### src/rtl/mmio_responder.sv
// rtl/mmio_responder.sv - dmem-window peripheral: key FIFO, prescaled timer with compare IRQ, LED register
module mmio_responder #(
    parameter logic [11:0] BASE_ADDR  = 12'hF00,
    parameter int          FIFO_DEPTH = 8,
    parameter int          PRESCALE   = 50000
) (
    input  logic        clock,
    input  logic        reset,
    input  logic [11:0] address,
    input  logic [31:0] data,
    input  logic        wren,
    output logic [31:0] q,
    output logic        hit,
    input  logic        key_valid,
    input  logic [7:0]  key_code,
    output logic        irq,
    output logic [15:0] led
);
    localparam int            AW      = $clog2(FIFO_DEPTH);
    localparam logic [AW:0]   DEPTH_C = (AW+1)'(FIFO_DEPTH);
    localparam logic [31:0]   PRE_MAX = 32'(PRESCALE - 1);

    logic [7:0]  r_mem [FIFO_DEPTH];
    logic [AW:0] r_wr_ptr, r_rd_ptr;
    logic [11:0] r_prev_addr;
    logic        r_prev_wren, r_prev_vld;
    logic        r_ovf, r_match;
    logic [31:0] r_timer, r_cmp, r_presc;
    logic [2:0]  r_ctrl;
    logic [15:0] r_led;
    logic [31:0] r_q;
    logic        r_hit, r_irq;

    logic        w_in_win;
    logic [2:0]  w_off;
    logic [AW:0] w_count;
    logic        w_empty, w_full;
    logic [7:0]  w_head;
    logic        w_fresh, w_kd_fresh, w_pop, w_push, w_ovf_set;
    logic        w_wr_status, w_wr_timer, w_wr_cmp, w_wr_ctrl, w_wr_led;
    logic        w_tick, w_match_set;
    logic [31:0] w_timer_inc, w_status, w_rdata;

    assign w_in_win = (address[11:3] == BASE_ADDR[11:3]);
    assign w_off    = address[2:0];
    assign w_count  = r_wr_ptr - r_rd_ptr;
    assign w_empty  = (w_count == '0);
    assign w_full   = (w_count == DEPTH_C);
    assign w_head   = r_mem[r_rd_ptr[AW-1:0]];

    // A held load must pop only once: qualify on a change of address or a preceding store.
    assign w_fresh    = !r_prev_vld || (r_prev_addr != address) || r_prev_wren;
    assign w_kd_fresh = w_in_win && (w_off == 3'd1) && !wren && w_fresh;
    assign w_pop      = w_kd_fresh && !w_empty;
    assign w_push     = key_valid && (!w_full || w_pop);
    assign w_ovf_set  = key_valid && w_full && !w_pop;

    assign w_wr_status = w_in_win && wren && (w_off == 3'd0);
    assign w_wr_timer  = w_in_win && wren && (w_off == 3'd2);
    assign w_wr_cmp    = w_in_win && wren && (w_off == 3'd3);
    assign w_wr_ctrl   = w_in_win && wren && (w_off == 3'd4);
    assign w_wr_led    = w_in_win && wren && (w_off == 3'd5);

    assign w_tick      = r_ctrl[0] && (r_presc == PRE_MAX);
    assign w_timer_inc = r_timer + 32'd1;
    assign w_match_set = w_tick && !w_wr_timer && (w_timer_inc == r_cmp);

    always_comb begin
        w_status        = '0;
        w_status[AW:0]  = w_count;
        w_status[16]    = w_empty;
        w_status[17]    = w_full;
        w_status[18]    = r_ovf;
        w_status[19]    = r_match;
    end

    always_comb begin
        w_rdata = '0;
        if (w_in_win) begin
            case (w_off)
                3'd0:    w_rdata = w_status;
                3'd1:    w_rdata = w_kd_fresh ? (w_empty ? 32'd0 : {1'b1, 23'd0, w_head}) : r_q;
                3'd2:    w_rdata = r_timer;
                3'd3:    w_rdata = r_cmp;
                3'd4:    w_rdata = {29'd0, r_ctrl};
                3'd5:    w_rdata = {16'd0, r_led};
                default: w_rdata = '0;
            endcase
        end
    end

    always_ff @(posedge clock) begin
        if (w_push) r_mem[r_wr_ptr[AW-1:0]] <= key_code;
    end

    always_ff @(posedge clock or negedge reset) begin
        if (!reset) begin
            r_wr_ptr    <= '0;
            r_rd_ptr    <= '0;
            r_prev_addr <= '0;
            r_prev_wren <= 1'b0;
            r_prev_vld  <= 1'b0;
            r_ovf       <= 1'b0;
            r_match     <= 1'b0;
            r_timer     <= '0;
            r_cmp       <= '0;
            r_presc     <= '0;
            r_ctrl      <= '0;
            r_led       <= '0;
            r_q         <= '0;
            r_hit       <= 1'b0;
            r_irq       <= 1'b0;
        end else begin
            r_prev_addr <= address;
            r_prev_wren <= wren;
            r_prev_vld  <= 1'b1;
            if (w_push) r_wr_ptr <= r_wr_ptr + (AW+1)'(1);
            if (w_pop)  r_rd_ptr <= r_rd_ptr + (AW+1)'(1);
            // Sticky sets win over a same-cycle W1C.
            r_ovf   <= w_ovf_set   | (r_ovf   & ~(w_wr_status & data[18]));
            r_match <= w_match_set | (r_match & ~(w_wr_status & data[19]));
            if (w_wr_timer) begin
                r_timer <= data;
                r_presc <= '0;
            end else if (r_ctrl[0]) begin
                if (w_tick) begin
                    r_presc <= '0;
                    r_timer <= w_timer_inc;
                end else begin
                    r_presc <= r_presc + 32'd1;
                end
            end
            if (w_wr_cmp)  r_cmp  <= data;
            if (w_wr_ctrl) r_ctrl <= data[2:0];
            if (w_wr_led)  r_led  <= data[15:0];
            r_q   <= w_rdata;
            r_hit <= w_in_win;
            r_irq <= (r_match & r_ctrl[1]) | (!w_empty & r_ctrl[2]);
        end
    end

    assign q   = r_q;
    assign hit = r_hit;
    assign irq = r_irq;
    assign led = r_led;
endmodule

### config.mk
export PLATFORM = asap7
export DESIGN_NAME = mmio_responder
export DESIGN_NICKNAME = d
export VERILOG_FILES = /design/src/rtl/mmio_responder.sv
export SDC_FILE = /design/constraint.sdc
export NUM_CORES = 1
export LEC_CHECK = 0
export BUFFER_PORTS_ARGS = -buffer_cell BUFx4_ASAP7_75t_R
export CAP_MARGIN = 20
export CELL_PAD_IN_SITES_DETAIL_PLACEMENT = 2
export CELL_PAD_IN_SITES_GLOBAL_PLACEMENT = 2
export CORE_MARGIN = 1.5
export CORE_UTILIZATION = 38
export CORNER = TC
export DETAILED_ROUTE_END_ITERATION = 16
export PLACE_DENSITY_LB_ADDON = 0.2
export SYNTH_ARGS = -nofsm -noshare
export SYNTH_HDL_FRONTEND = slang
export SYNTH_SLANG_ARGS = --single-unit
### constraint.sdc
# times in ps, capacitances in fF
create_clock -name clock -period 520 [get_ports clock]
set_input_delay 52 -clock clock [delete_from_list [all_inputs] [get_ports clock]]
set_output_delay 52 -clock clock [all_outputs]
set_load 0.5 [all_outputs]
==> results of run 1 <==
-- path summary, 6_finish.rpt --
kind / from / end / slack [ps] / cells after the start
min in group asynchronous: reset / r_presc[29]$_DFFE_PN0P_ / 9 / 3
hold / removal: address[0] / r_prev_addr[0]$_DFF_PN0_ / 6 / 2
setup / recovery: r_presc[10]$_DFFE_PN0P_ / r_presc[31]$_DFFE_PN0P_ / 33 / 8
max in group asynchronous: reset / q[9]$_DFFE_PN0P_ / 386 / 4
setup reg to reg: r_presc[10]$_DFFE_PN0P_ / r_presc[31]$_DFFE_PN0P_ / 33 / 8
hold reg to reg: q[3]$_DFFE_PN0P_ / q[3]$_DFFE_PN0P_ / 56 / 1
-- sequential cells by signal (all words and copies together) (netlist names), 4 cells and up --
signal	flops
q	32
r_cmp	32
r_prev_addr	12
r_wr_ptr	4
r_presc	32
r_mem	64
led	16
r_rd_ptr	4
r_timer	32
-- layout make-up --
class	count	area (um^2)	area share [%]
clock buffers	16	4.49	2.05
repair buffers	208	19.0	8.66
well taps	164	4.78	2.19
multi-input cells	891	93.2	42.6
clock inverters	6	0.481	0.220
tie cells	174	7.61	3.48
flip-flops and latches	237	84.2	38.5
inverters	113	4.94	2.26
-- cell usage after synthesis --
library cell / n
INVx1: 113
NOR2x1: 81
BUFx3: 1
NAND3x1: 2
FAx1: 2
OA222x2: 9
AOI211x1: 3
AND4x1: 10
OR2x2: 27
AO221x1: 2
OA21x2: 65
OAI22x1: 33
XOR2x2: 45
OA211x2: 37
OA22x2: 11
AND2x2: 84
AO21x1: 151
TIEHIx1: 1
AND3x1: 36
OR3x1: 66
AO32x1: 4
BUFx4f: 1
DFFHQNx1: 64
AO22x1: 6
NOR3x1: 5
NAND2x1: 97
BUFx2: 82
XNOR2x2: 41
OR4x1: 25
AOI21x1: 5
OAI21x1: 22
AND5x1: 2
AOI22x1: 1
AOI221x1: 2
DFFASRHQNx1: 173
OR5x1: 17
-- kinds of logic (layout without fill, tap and decap cells) --
logic type	Yosys count	count (layout)	share of synthesized area, %
adders and majority gates	2	2	0.216
AOI/OAI and AO/OA	351	351	20.1
buffers and inverters	197	343	5.90
xor gates and xnor gates	86	86	7.31
DFF	237	237	44.7
other	1	174	0.0232
and+or+nand+nor	452	452	21.8
-- report_power, final --
group	internal (uW)	leakage, uW	switching [uW]
logic	206	0.136	175
clock network	187	0.00753	194
registers	591	0.0442	73.5
total	984	0.187	442
-- layer usage --
metal	part of all wire [%]	up-vias
M7	0	-
M6	0	0
M5	2.1	0
M4	5.2	84
M3	52	450
M2	41	7877
M1	-	4955
-- through the flow --
stage,hold WS (ps),util [%]
6_report,6.01,44.4
5_1_grt,0.274,44.4
3_5_place_dp,57.2,42.4
3_3_place_gp,56.8,42.4
4_1_cts,0.127,44.3
2_1_floorplan,30.8,-
-- timing repair --
action,CTS,global route
setup buffers,0,0
hold endpoints to repair,156,6
hold buffers,62,4
==> flow_summary_export.csv, run 1 <==
group,metric,value,unit
outcome,status,"finished clean",
synth,yosys.area.top_type,"DFFASRHQNx1",
timing,drv_slew,0,
worst_setup_path,crit_path_end_kind,"register",
timing,maxSlewHeadroom,29.5,%
worst_setup_path,worst_path_max_delay_cell,"DFFASRHQNx1",
placed_design,placed_cell_area,209,um^2
timing,max_freq,2.05,GHz
clock_tree,cts_tree,"done",
synth,synth_area_leaders,"DFFASRHQNx1 (35%), DFFHQNx1 (9.9%), AO21x1 (7.0%)",
global_routing,overflow,0,
timing,fin_crit,487,ps
clock_tree,clock_path_buffers,3,
timing,fin_skew,9.07,ps
clock_tree,cts_resized,0,
detailed_routing,first_pass_iters,3,
placed_design,portBuffers,105,
clock_tree,insertion_delay,86,ps
synth,synth_area,189,um^2
layout,final_nets,1698,
synth,ys_types,36,
worst_setup_path,crit_family,"simple AND/OR/NAND/NOR gates",
detailed_routing,route.m3.wl,2450,um
global_routing,grt_max_degree,106,
timing,rsz0062_at_grt,"no",
worst_setup_path,crit_type,"reg -> reg",
detailed_routing,routedWlPerCell,2.63,um
placed_design,hpwl,3360,um
clock_tree,clkSinkCount,237,
worst_setup_path,crit_chain,"OR5x1, OR4x1, OR5x1, OR5x1, OR3x1, OR4x1, XOR2x2, AND2x2",
placed_design,gp_congestion,0.578,
floorplan,fp.dieW,25.3,um
synth,avgSynthCellArea,0.142,um^2
clock_tree,numCtsBuffers,15,
placed_design,dp.cells,1721,
layout,layout_commonest_cell,"TIEHIx1",
worst_setup_path,path_common_cell,"OR5x1",
power_and_ir_drop,power.leakage,0.187,uW
hold_path,hold_class,"in -> reg",
worst_setup_path,crit_arrival,550,ps
global_routing,m4_usage,1.57,%
power_and_ir_drop,total_power,1430,uW
global_routing,grt-busiest-layer,"M2",
worst_setup_path,critPathMaxStageDelay,75,ps
floorplan,floorplan.die_area,639,um^2
timing,hold_violations,0,
placed_design,dp_slack,36.3,ps
layout,stdcell_area,219,um^2
floorplan,die_y,25.3,um
global_routing,m2_usage,20.7,%
detailed_routing,viasPerCell,7.39,
timing,finalSetupViolations,0,
timing,tightest_slew,226,ps
layout,nFillCells,3090,
floorplan,ioPinCount,106,
timing,fin_setup_tns,0,ps
synth,synth_top_area_share,34.8,%
global_routing,grt_pass1_wl,7260,um
global_routing,grt_usage,8.83,%
floorplan,core_area,493,um^2
detailed_routing,wl_m2,1950,um
floorplan,num_rows,82,
detailed_routing,drtAntennaViolNets,0,
detailed_routing,num_vias,13366,
layout,stdcell_count,1809,
detailed_routing,wl_m4,245,um
worst_setup_path,cp_max_fo,5,
synth,synth_seq_area_share,44.7,%
detailed_routing,drc,0,
layout,drive_above_1_share,33.3,%
power_and_ir_drop,peakVddDrop,2.76,mV
power_and_ir_drop,p_per_area,6520,mW/mm^2
global_routing,grt_use_m3,19.2,%
worst_setup_path,required,583,ps
layout,n_antenna_cell,0,
synth,syn_inst,1326,
synth,yosys_warnings,1,
timing,min_period_over_period,93.7,%
timing,layout_setup_ws,32.7,ps
layout,syn2layout_area_growth,16.0,%
clock_tree,cts_htree_levels,1,
detailed_routing,wirelength,4750,um
run,max_cap_violations,0,
worst_setup_path,crit_path_start_kind,"register",
detailed_routing,detail_route.iter0.violations,270,
layout,layout_common_cells,"TIEHIx1 (174), DFFASRHQNx1 (173), AO21x1 (151)",
global_routing,grt_pass1_vias,12753,
synth,synth_seq_cells,237,
worst_setup_path,cp.buffers_inverters,0,
clock_tree,clockRootBuffer,"BUFx8",
floorplan,initial_utilization,38.3,%
clock_tree,clk_pin_slew,16,ps
(Power assumes the default switching activity.)
==> inputs of run 2 (changes only) <==
--- a/config.mk
+++ b/config.mk
@@ -13,6 +13,7 @@
 export CORE_UTILIZATION = 38
 export CORNER = TC
 export DETAILED_ROUTE_END_ITERATION = 16
+export MAX_ROUTING_LAYER = M5
 export PLACE_DENSITY_LB_ADDON = 0.2
 export SYNTH_ARGS = -nofsm -noshare
 export SYNTH_HDL_FRONTEND = slang
==> flow_summary_export.csv, run 2 (same netlist as run 1, synthesis figures left out) <==
group,metric,value,unit
worst_setup_path,crit_type,"reg -> reg",
clock_tree,clkSinkCount,237,
detailed_routing,drc,0,
floorplan,core_area,493,um^2
worst_setup_path,critPathMaxStageDelay,73,ps
timing,tightest_slew,193,ps
hold_path,hold_class,"in -> async",
worst_setup_path,r2r-start,"r_presc[10]$_DFFE_PN0P_",
detailed_routing,routedWlPerCell,2.60,um
layout,layout_common_cells,"TIEHIx1 (174), DFFASRHQNx1 (173), AO21x1 (151)",
worst_setup_path,crit_family,"simple AND/OR/NAND/NOR gates",
outcome,status,"finished clean",
layout,stdcell_count,1814,
detailed_routing,num_vias,13330,
global_routing,grt_pass1_wl,7200,um
timing,rsz0062_at_grt,"no",
detailed_routing,wirelength,4720,um
layout,largest_reg_flops,64,
floorplan,floorplan.die_area,639,um^2
placed_design,dp.cells,1721,
floorplan,num_rows,82,
power_and_ir_drop,p_per_area,6780,mW/mm^2
timing,hold_violations,0,
floorplan,initial_utilization,38.3,%
timing,fin_skew,9.19,ps
worst_setup_path,crit_path_start_kind,"register",
timing,drv_slew,0,
worst_setup_path,crit_arrival,547,ps
timing,max_freq,2.07,GHz
floorplan,die_y,25.3,um
placed_design,hpwl,3310,um
global_routing,grt_usage,11.4,%
layout,stdcell_area,220,um^2
detailed_routing,first_pass_iters,4,
global_routing,grt_max_degree,106,
placed_design,placed_cell_area,209,um^2
clock_tree,cts_setup_buffers,0,
detailed_routing,viasPerCell,7.35,
timing,fin_crit,482,ps
global_routing,grt_pass1_vias,12885,
layout,nFillCells,3065,
layout,n_antenna_cell,0,
worst_setup_path,path_common_cell,"OR5x1",
timing,min_period_over_period,92.8,%
timing,finalSetupViolations,0,
clock_tree,clk_pin_slew,15,ps
floorplan,fp.dieW,25.3,um
layout,final_nets,1700,
timing,maxSlewHeadroom,39.6,%
power_and_ir_drop,power.leakage,0.190,uW
clock_tree,cts_htree_levels,1,
clock_tree,clockRootBuffer,"BUFx8",
detailed_routing,drtAntennaViolNets,0,
worst_setup_path,crit_path_end_kind,"register",
clock_tree,clock_path_buffers,3,
layout,post-route-util,44.7,%
worst_setup_path,cp.buffers_inverters,0,
worst_setup_path,required,584,ps
layout,syn2layout_area_growth,16.7,%
placed_design,gp_congestion,0.649,
clock_tree,numCtsBuffers,16,
worst_setup_path,cp-startpoint,"r_presc[10]$_DFFE_PN0P_",
worst_setup_path,worst_path_max_delay_cell,"DFFASRHQNx1",
clock_tree,cts_resized,0,
timing,fin_setup_tns,0,ps
worst_setup_path,crit_chain,"OR5x1, OR4x1, OR5x1, OR5x1, OR3x1, OR4x1, XOR2x2, AND2x2",
clock_tree,cts_tree,"done",
worst_setup_path,cp_max_fo,5,
power_and_ir_drop,peakVddDrop,3.05,mV
layout,drive_above_1_share,33.5,%
floorplan,ioPinCount,106,
global_routing,overflow,0,
placed_design,portBuffers,105,
detailed_routing,detail_route.iter0.violations,249,
layout,layout_commonest_cell,"TIEHIx1",
run,max_cap_violations,0,
clock_tree,insertion_delay,87,ps
-- run 2: cell count changes in the layout (fill, tap and decap cells not counted), sizes merged --
cell	before	now
INV	119	115
BUF	224	233
-- run 2: where the power goes --
part,switching (uW),total [uW],internal (uW)
Sequential,73.0,665,591
Clock,194,447,253
Combinational,175,382,206
-- run 2: final timing paths --
check	end	cells past startpoint	slack (ps)
setup / recovery	r_presc[31]$_DFFE_PN0P_	8	38
hold / removal	r_presc[14]$_DFFE_PN0P_	3	4
setup reg to reg	r_presc[31]$_DFFE_PN0P_	8	38
hold reg to reg	q[23]$_DFFE_PN0P_	1	56
max in group asynchronous	q[15]$_DFFE_PN0P_	4	383
min in group clock	r_timer[0]$_DFFE_PN0P_	2	5
-- run 2: repair_timing --
item / CTS / global route
setup endpoints to repair: 0 / 0
hold buffers: 66 / 1
endpoints found under the hold margin: 193 / 1
-- run 2: cell type report --
cell class	instances	area, um^2	share of cell area [%]
repair buffers	209	19.0	8.64
inverters	113	4.94	2.24
multi-input cells	891	93.2	42.3
clock buffers	24	6.27	2.85
well taps	164	4.78	2.17
clock inverters	2	0.117	0.0530
tie cells	174	7.61	3.46
flip-flops and latches	237	84.2	38.3
-- run 2: metal layers --
| metal | part of all wire (%) | routed length, um | track usage [%] | up-vias |
|---|---|---|---|---|
| M1 | - | - | - | 4961 |
| M3 | 51 | 2410 | 19.1 | 446 |
| M2 | 42 | 1970 | 20.5 | 7843 |
| M4 | 4.9 | 232 | 1.43 | 80 |
| M5 | 2.1 | 100 | 1.36 | 0 |
| M6 | 0 | 0 | - | 0 |
| M7 | 0 | 0 | - | - |
-- run 2: worst min-delay path, cell delays in order --
cell and delay (ps):
BUFx2 13, BUFx2 16, BUFx5 33
-- run 2: per-stage QoR --
| step | setup WS [ps] | hold WS, ps | power, uW |
|---|---|---|---|
| after floorplan | 4.48 | 30.8 | 987 |
| after global placement | 49.6 | 56.9 | 1040 |
| after detailed placement | 43.8 | 57.4 | 1050 |
| after CTS | 37.9 | 0.978 | 1500 |
| after global routing | 25.8 | 0.110 | 1540 |
| final | 37.7 | 3.63 | 1490 |
==> inputs of run 3 (changes only) <==
--- a/config.mk
+++ b/config.mk
@@ -14,7 +14,7 @@
 export CORNER = TC
 export DETAILED_ROUTE_END_ITERATION = 16
 export MAX_ROUTING_LAYER = M5
-export PLACE_DENSITY_LB_ADDON = 0.2
+export PLACE_DENSITY = 0.79
 export SYNTH_ARGS = -nofsm -noshare
 export SYNTH_HDL_FRONTEND = slang
 export SYNTH_SLANG_ARGS = --single-unit
==> flow_summary_export.csv, run 3 (same netlist as run 1, synthesis figures left out) <==
group,metric,value,unit
power_and_ir_drop,p_seq_share,44.7,%
timing,hold_violations,0,
layout,regArea,84.2,um^2
timing,max_freq,2.04,GHz
power_and_ir_drop,power.leakage,0.189,uW
clock_tree,cts_htree_levels,1,
clock_tree,clkSinkCount,237,
clock_tree,cts_resized,0,
floorplan,floorplan.die_area,639,um^2
detailed_routing,first_pass_iters,4,
placed_design,portBuffers,105,
global_routing,grt_pass1_wl,7150,um
floorplan,die_y,25.3,um
run,max_cap_violations,0,
hold_path,hold_depth,1,
outcome,status,"finished clean",
worst_setup_path,cp_max_fo,12,
layout,syn2layout_area_growth,16.3,%
global_routing,grt_max_degree,134,
layout,largest_reg_flops,64,
layout,multiInputGateArea,93.2,um^2
layout,stdcell_area,219,um^2
placed_design,hpwl,3320,um
timing,fin_crit,490,ps
detailed_routing,wirelength,4700,um
worst_setup_path,crit_path_start_kind,"register",
detailed_routing,routedWlPerCell,2.61,um
clock_tree,numCtsBuffers,15,
layout,n_antenna_cell,0,
hold_path,hold_end,"r_prev_addr[0]$_DFF_PN0_",
power_and_ir_drop,p_comb_share,25.8,%
placed_design,dp_slack,37.1,ps
floorplan,num_rows,82,
clock_tree,cts_hold_buf,58,
worst_setup_path,r2r_end,"r_match$_DFF_PN0_",
worst_setup_path,crit_path_end_kind,"register",
worst_setup_path,r2r-start,"r_timer[7]$_DFFE_PN0P_",
timing,layout_setup_ws,30.2,ps
placed_design,gp_congestion,0.641,
timing,fin_skew,8.03,ps
clock_tree,cts_tree,"done",
timing,fin_setup_tns,0,ps
power_and_ir_drop,power_switching,448,uW
clock_tree,clk_pin_slew,17,ps
power_and_ir_drop,p_per_area,6770,mW/mm^2
hold_path,hold_class,"in -> reg",
clock_tree,clockRootBuffer,"BUFx8",
power_and_ir_drop,total_power,1490,uW
worst_setup_path,reg2reg_depth,8,
floorplan,ioPinCount,106,
timing,tightest_slew,281,ps
layout,layout_common_cells,"TIEHIx1 (174), DFFASRHQNx1 (173), AO21x1 (151)",
power_and_ir_drop,p_sw_share,30.2,%
layout,drive_above_1_share,33.2,%
worst_setup_path,r2r_setup_slack,30,ps
worst_setup_path,required,583,ps
timing,rsz0062_at_grt,"no",
detailed_routing,drc,0,
hold_path,holdCritStartpoint,"address[0]",
global_routing,overflow,0,
detailed_routing,drtAntennaViolNets,0,
layout,layout_commonest_cell,"TIEHIx1",
timing,finalSetupViolations,0,
layout,final_nets,1691,
worst_setup_path,crit_arrival,553,ps
layout,nFillCells,3024,
clock_tree,clock_path_buffers,3,
layout,post-route-util,44.6,%
global_routing,grt_pass1_vias,12813,
floorplan,initial_utilization,38.3,%
detailed_routing,detail_route.iter0.violations,237,
placed_design,placed_cell_area,209,um^2
timing,min_period_over_period,94.2,%
floorplan,fp.dieW,25.3,um
timing,drv_slew,0,
detailed_routing,num_vias,13387,
clock_tree,cts_setup_buffers,0,
clock_tree,insertion_delay,85,ps
power_and_ir_drop,clockPowerShare,29.5,%
global_routing,grt_usage,11.3,%
detailed_routing,viasPerCell,7.42,
power_and_ir_drop,p_int,1040,uW
worst_setup_path,crit_type,"reg -> reg",
floorplan,core_area,493,um^2
power_and_ir_drop,peakVddDrop,3.17,mV
timing,maxSlewHeadroom,12.2,%
run 3: cell count changes in the layout (fill, tap and decap cells not counted), sizes merged:
cell / previous run / this run
BUF: 233 / 221
INV: 115 / 118
run 3: through the flow:
stage	std cells	hold slack, ps
after floorplan	1499	30.8
after global placement	1719	56.8
after detailed placement	1719	57.3
after CTS	1802	0.225
after global routing	1805	0.570
final	1805	4.13
run 3: worst max-delay path, stage by stage (launching register included):
cell and delay (ps):
DFFASRHQNx1 74, OR5x1 59, OR4x1 81, OR3x1 64
OR5x1 56, XOR2x2 40, XNOR2x2 35, OR4x1 40
OAI21x1 14
run 3: worst max-delay path by stage:
| stage | start | to | slack (ps) |
|---|---|---|---|
| after floorplan | r_rd_ptr[0]$_DFFE_PN0P_ | r_mem[1][5]$_DFFE_PP_ | 4 |
| after global placement | r_timer[7]$_DFFE_PN0P_ | r_match$_DFF_PN0_ | 43 |
| after detailed placement | r_timer[7]$_DFFE_PN0P_ | r_match$_DFF_PN0_ | 37 |
| after CTS | r_timer[7]$_DFFE_PN0P_ | r_match$_DFF_PN0_ | 36 |
| after global routing | r_timer[7]$_DFFE_PN0P_ | r_match$_DFF_PN0_ | 22 |
| final | r_timer[7]$_DFFE_PN0P_ | r_match$_DFF_PN0_ | 30 |
run 3: area by class of cell:
type / count / share of cell area (%)
clock inverters: 5 / 0.159
flip-flops and latches: 237 / 38.4
clock buffers: 20 / 2.63
well taps: 164 / 2.18
tie cells: 174 / 3.47
repair buffers: 201 / 8.44
inverters: 113 / 2.25
multi-input cells: 891 / 42.5
run 3: routing by layer:
metal | vias to the layer above | routed length, um | track usage [%]
M7 | - | 0 | -
M6 | 0 | 0 | -
M5 | 0 | 90 | 1.38
M4 | 80 | 307 | 1.45
M3 | 515 | 2400 | 18.7
M2 | 7849 | 1910 | 20.5
M1 | 4943 | - | -
run 3: power groups by stage:
stage	clock [uW]	combinational, uW	sequential (uW)
floorplan	0	319	668
global route	459	404	669
CTS	442	384	665
global placement	0	367	675
finish	438	383	664
detailed placement	0	374	677
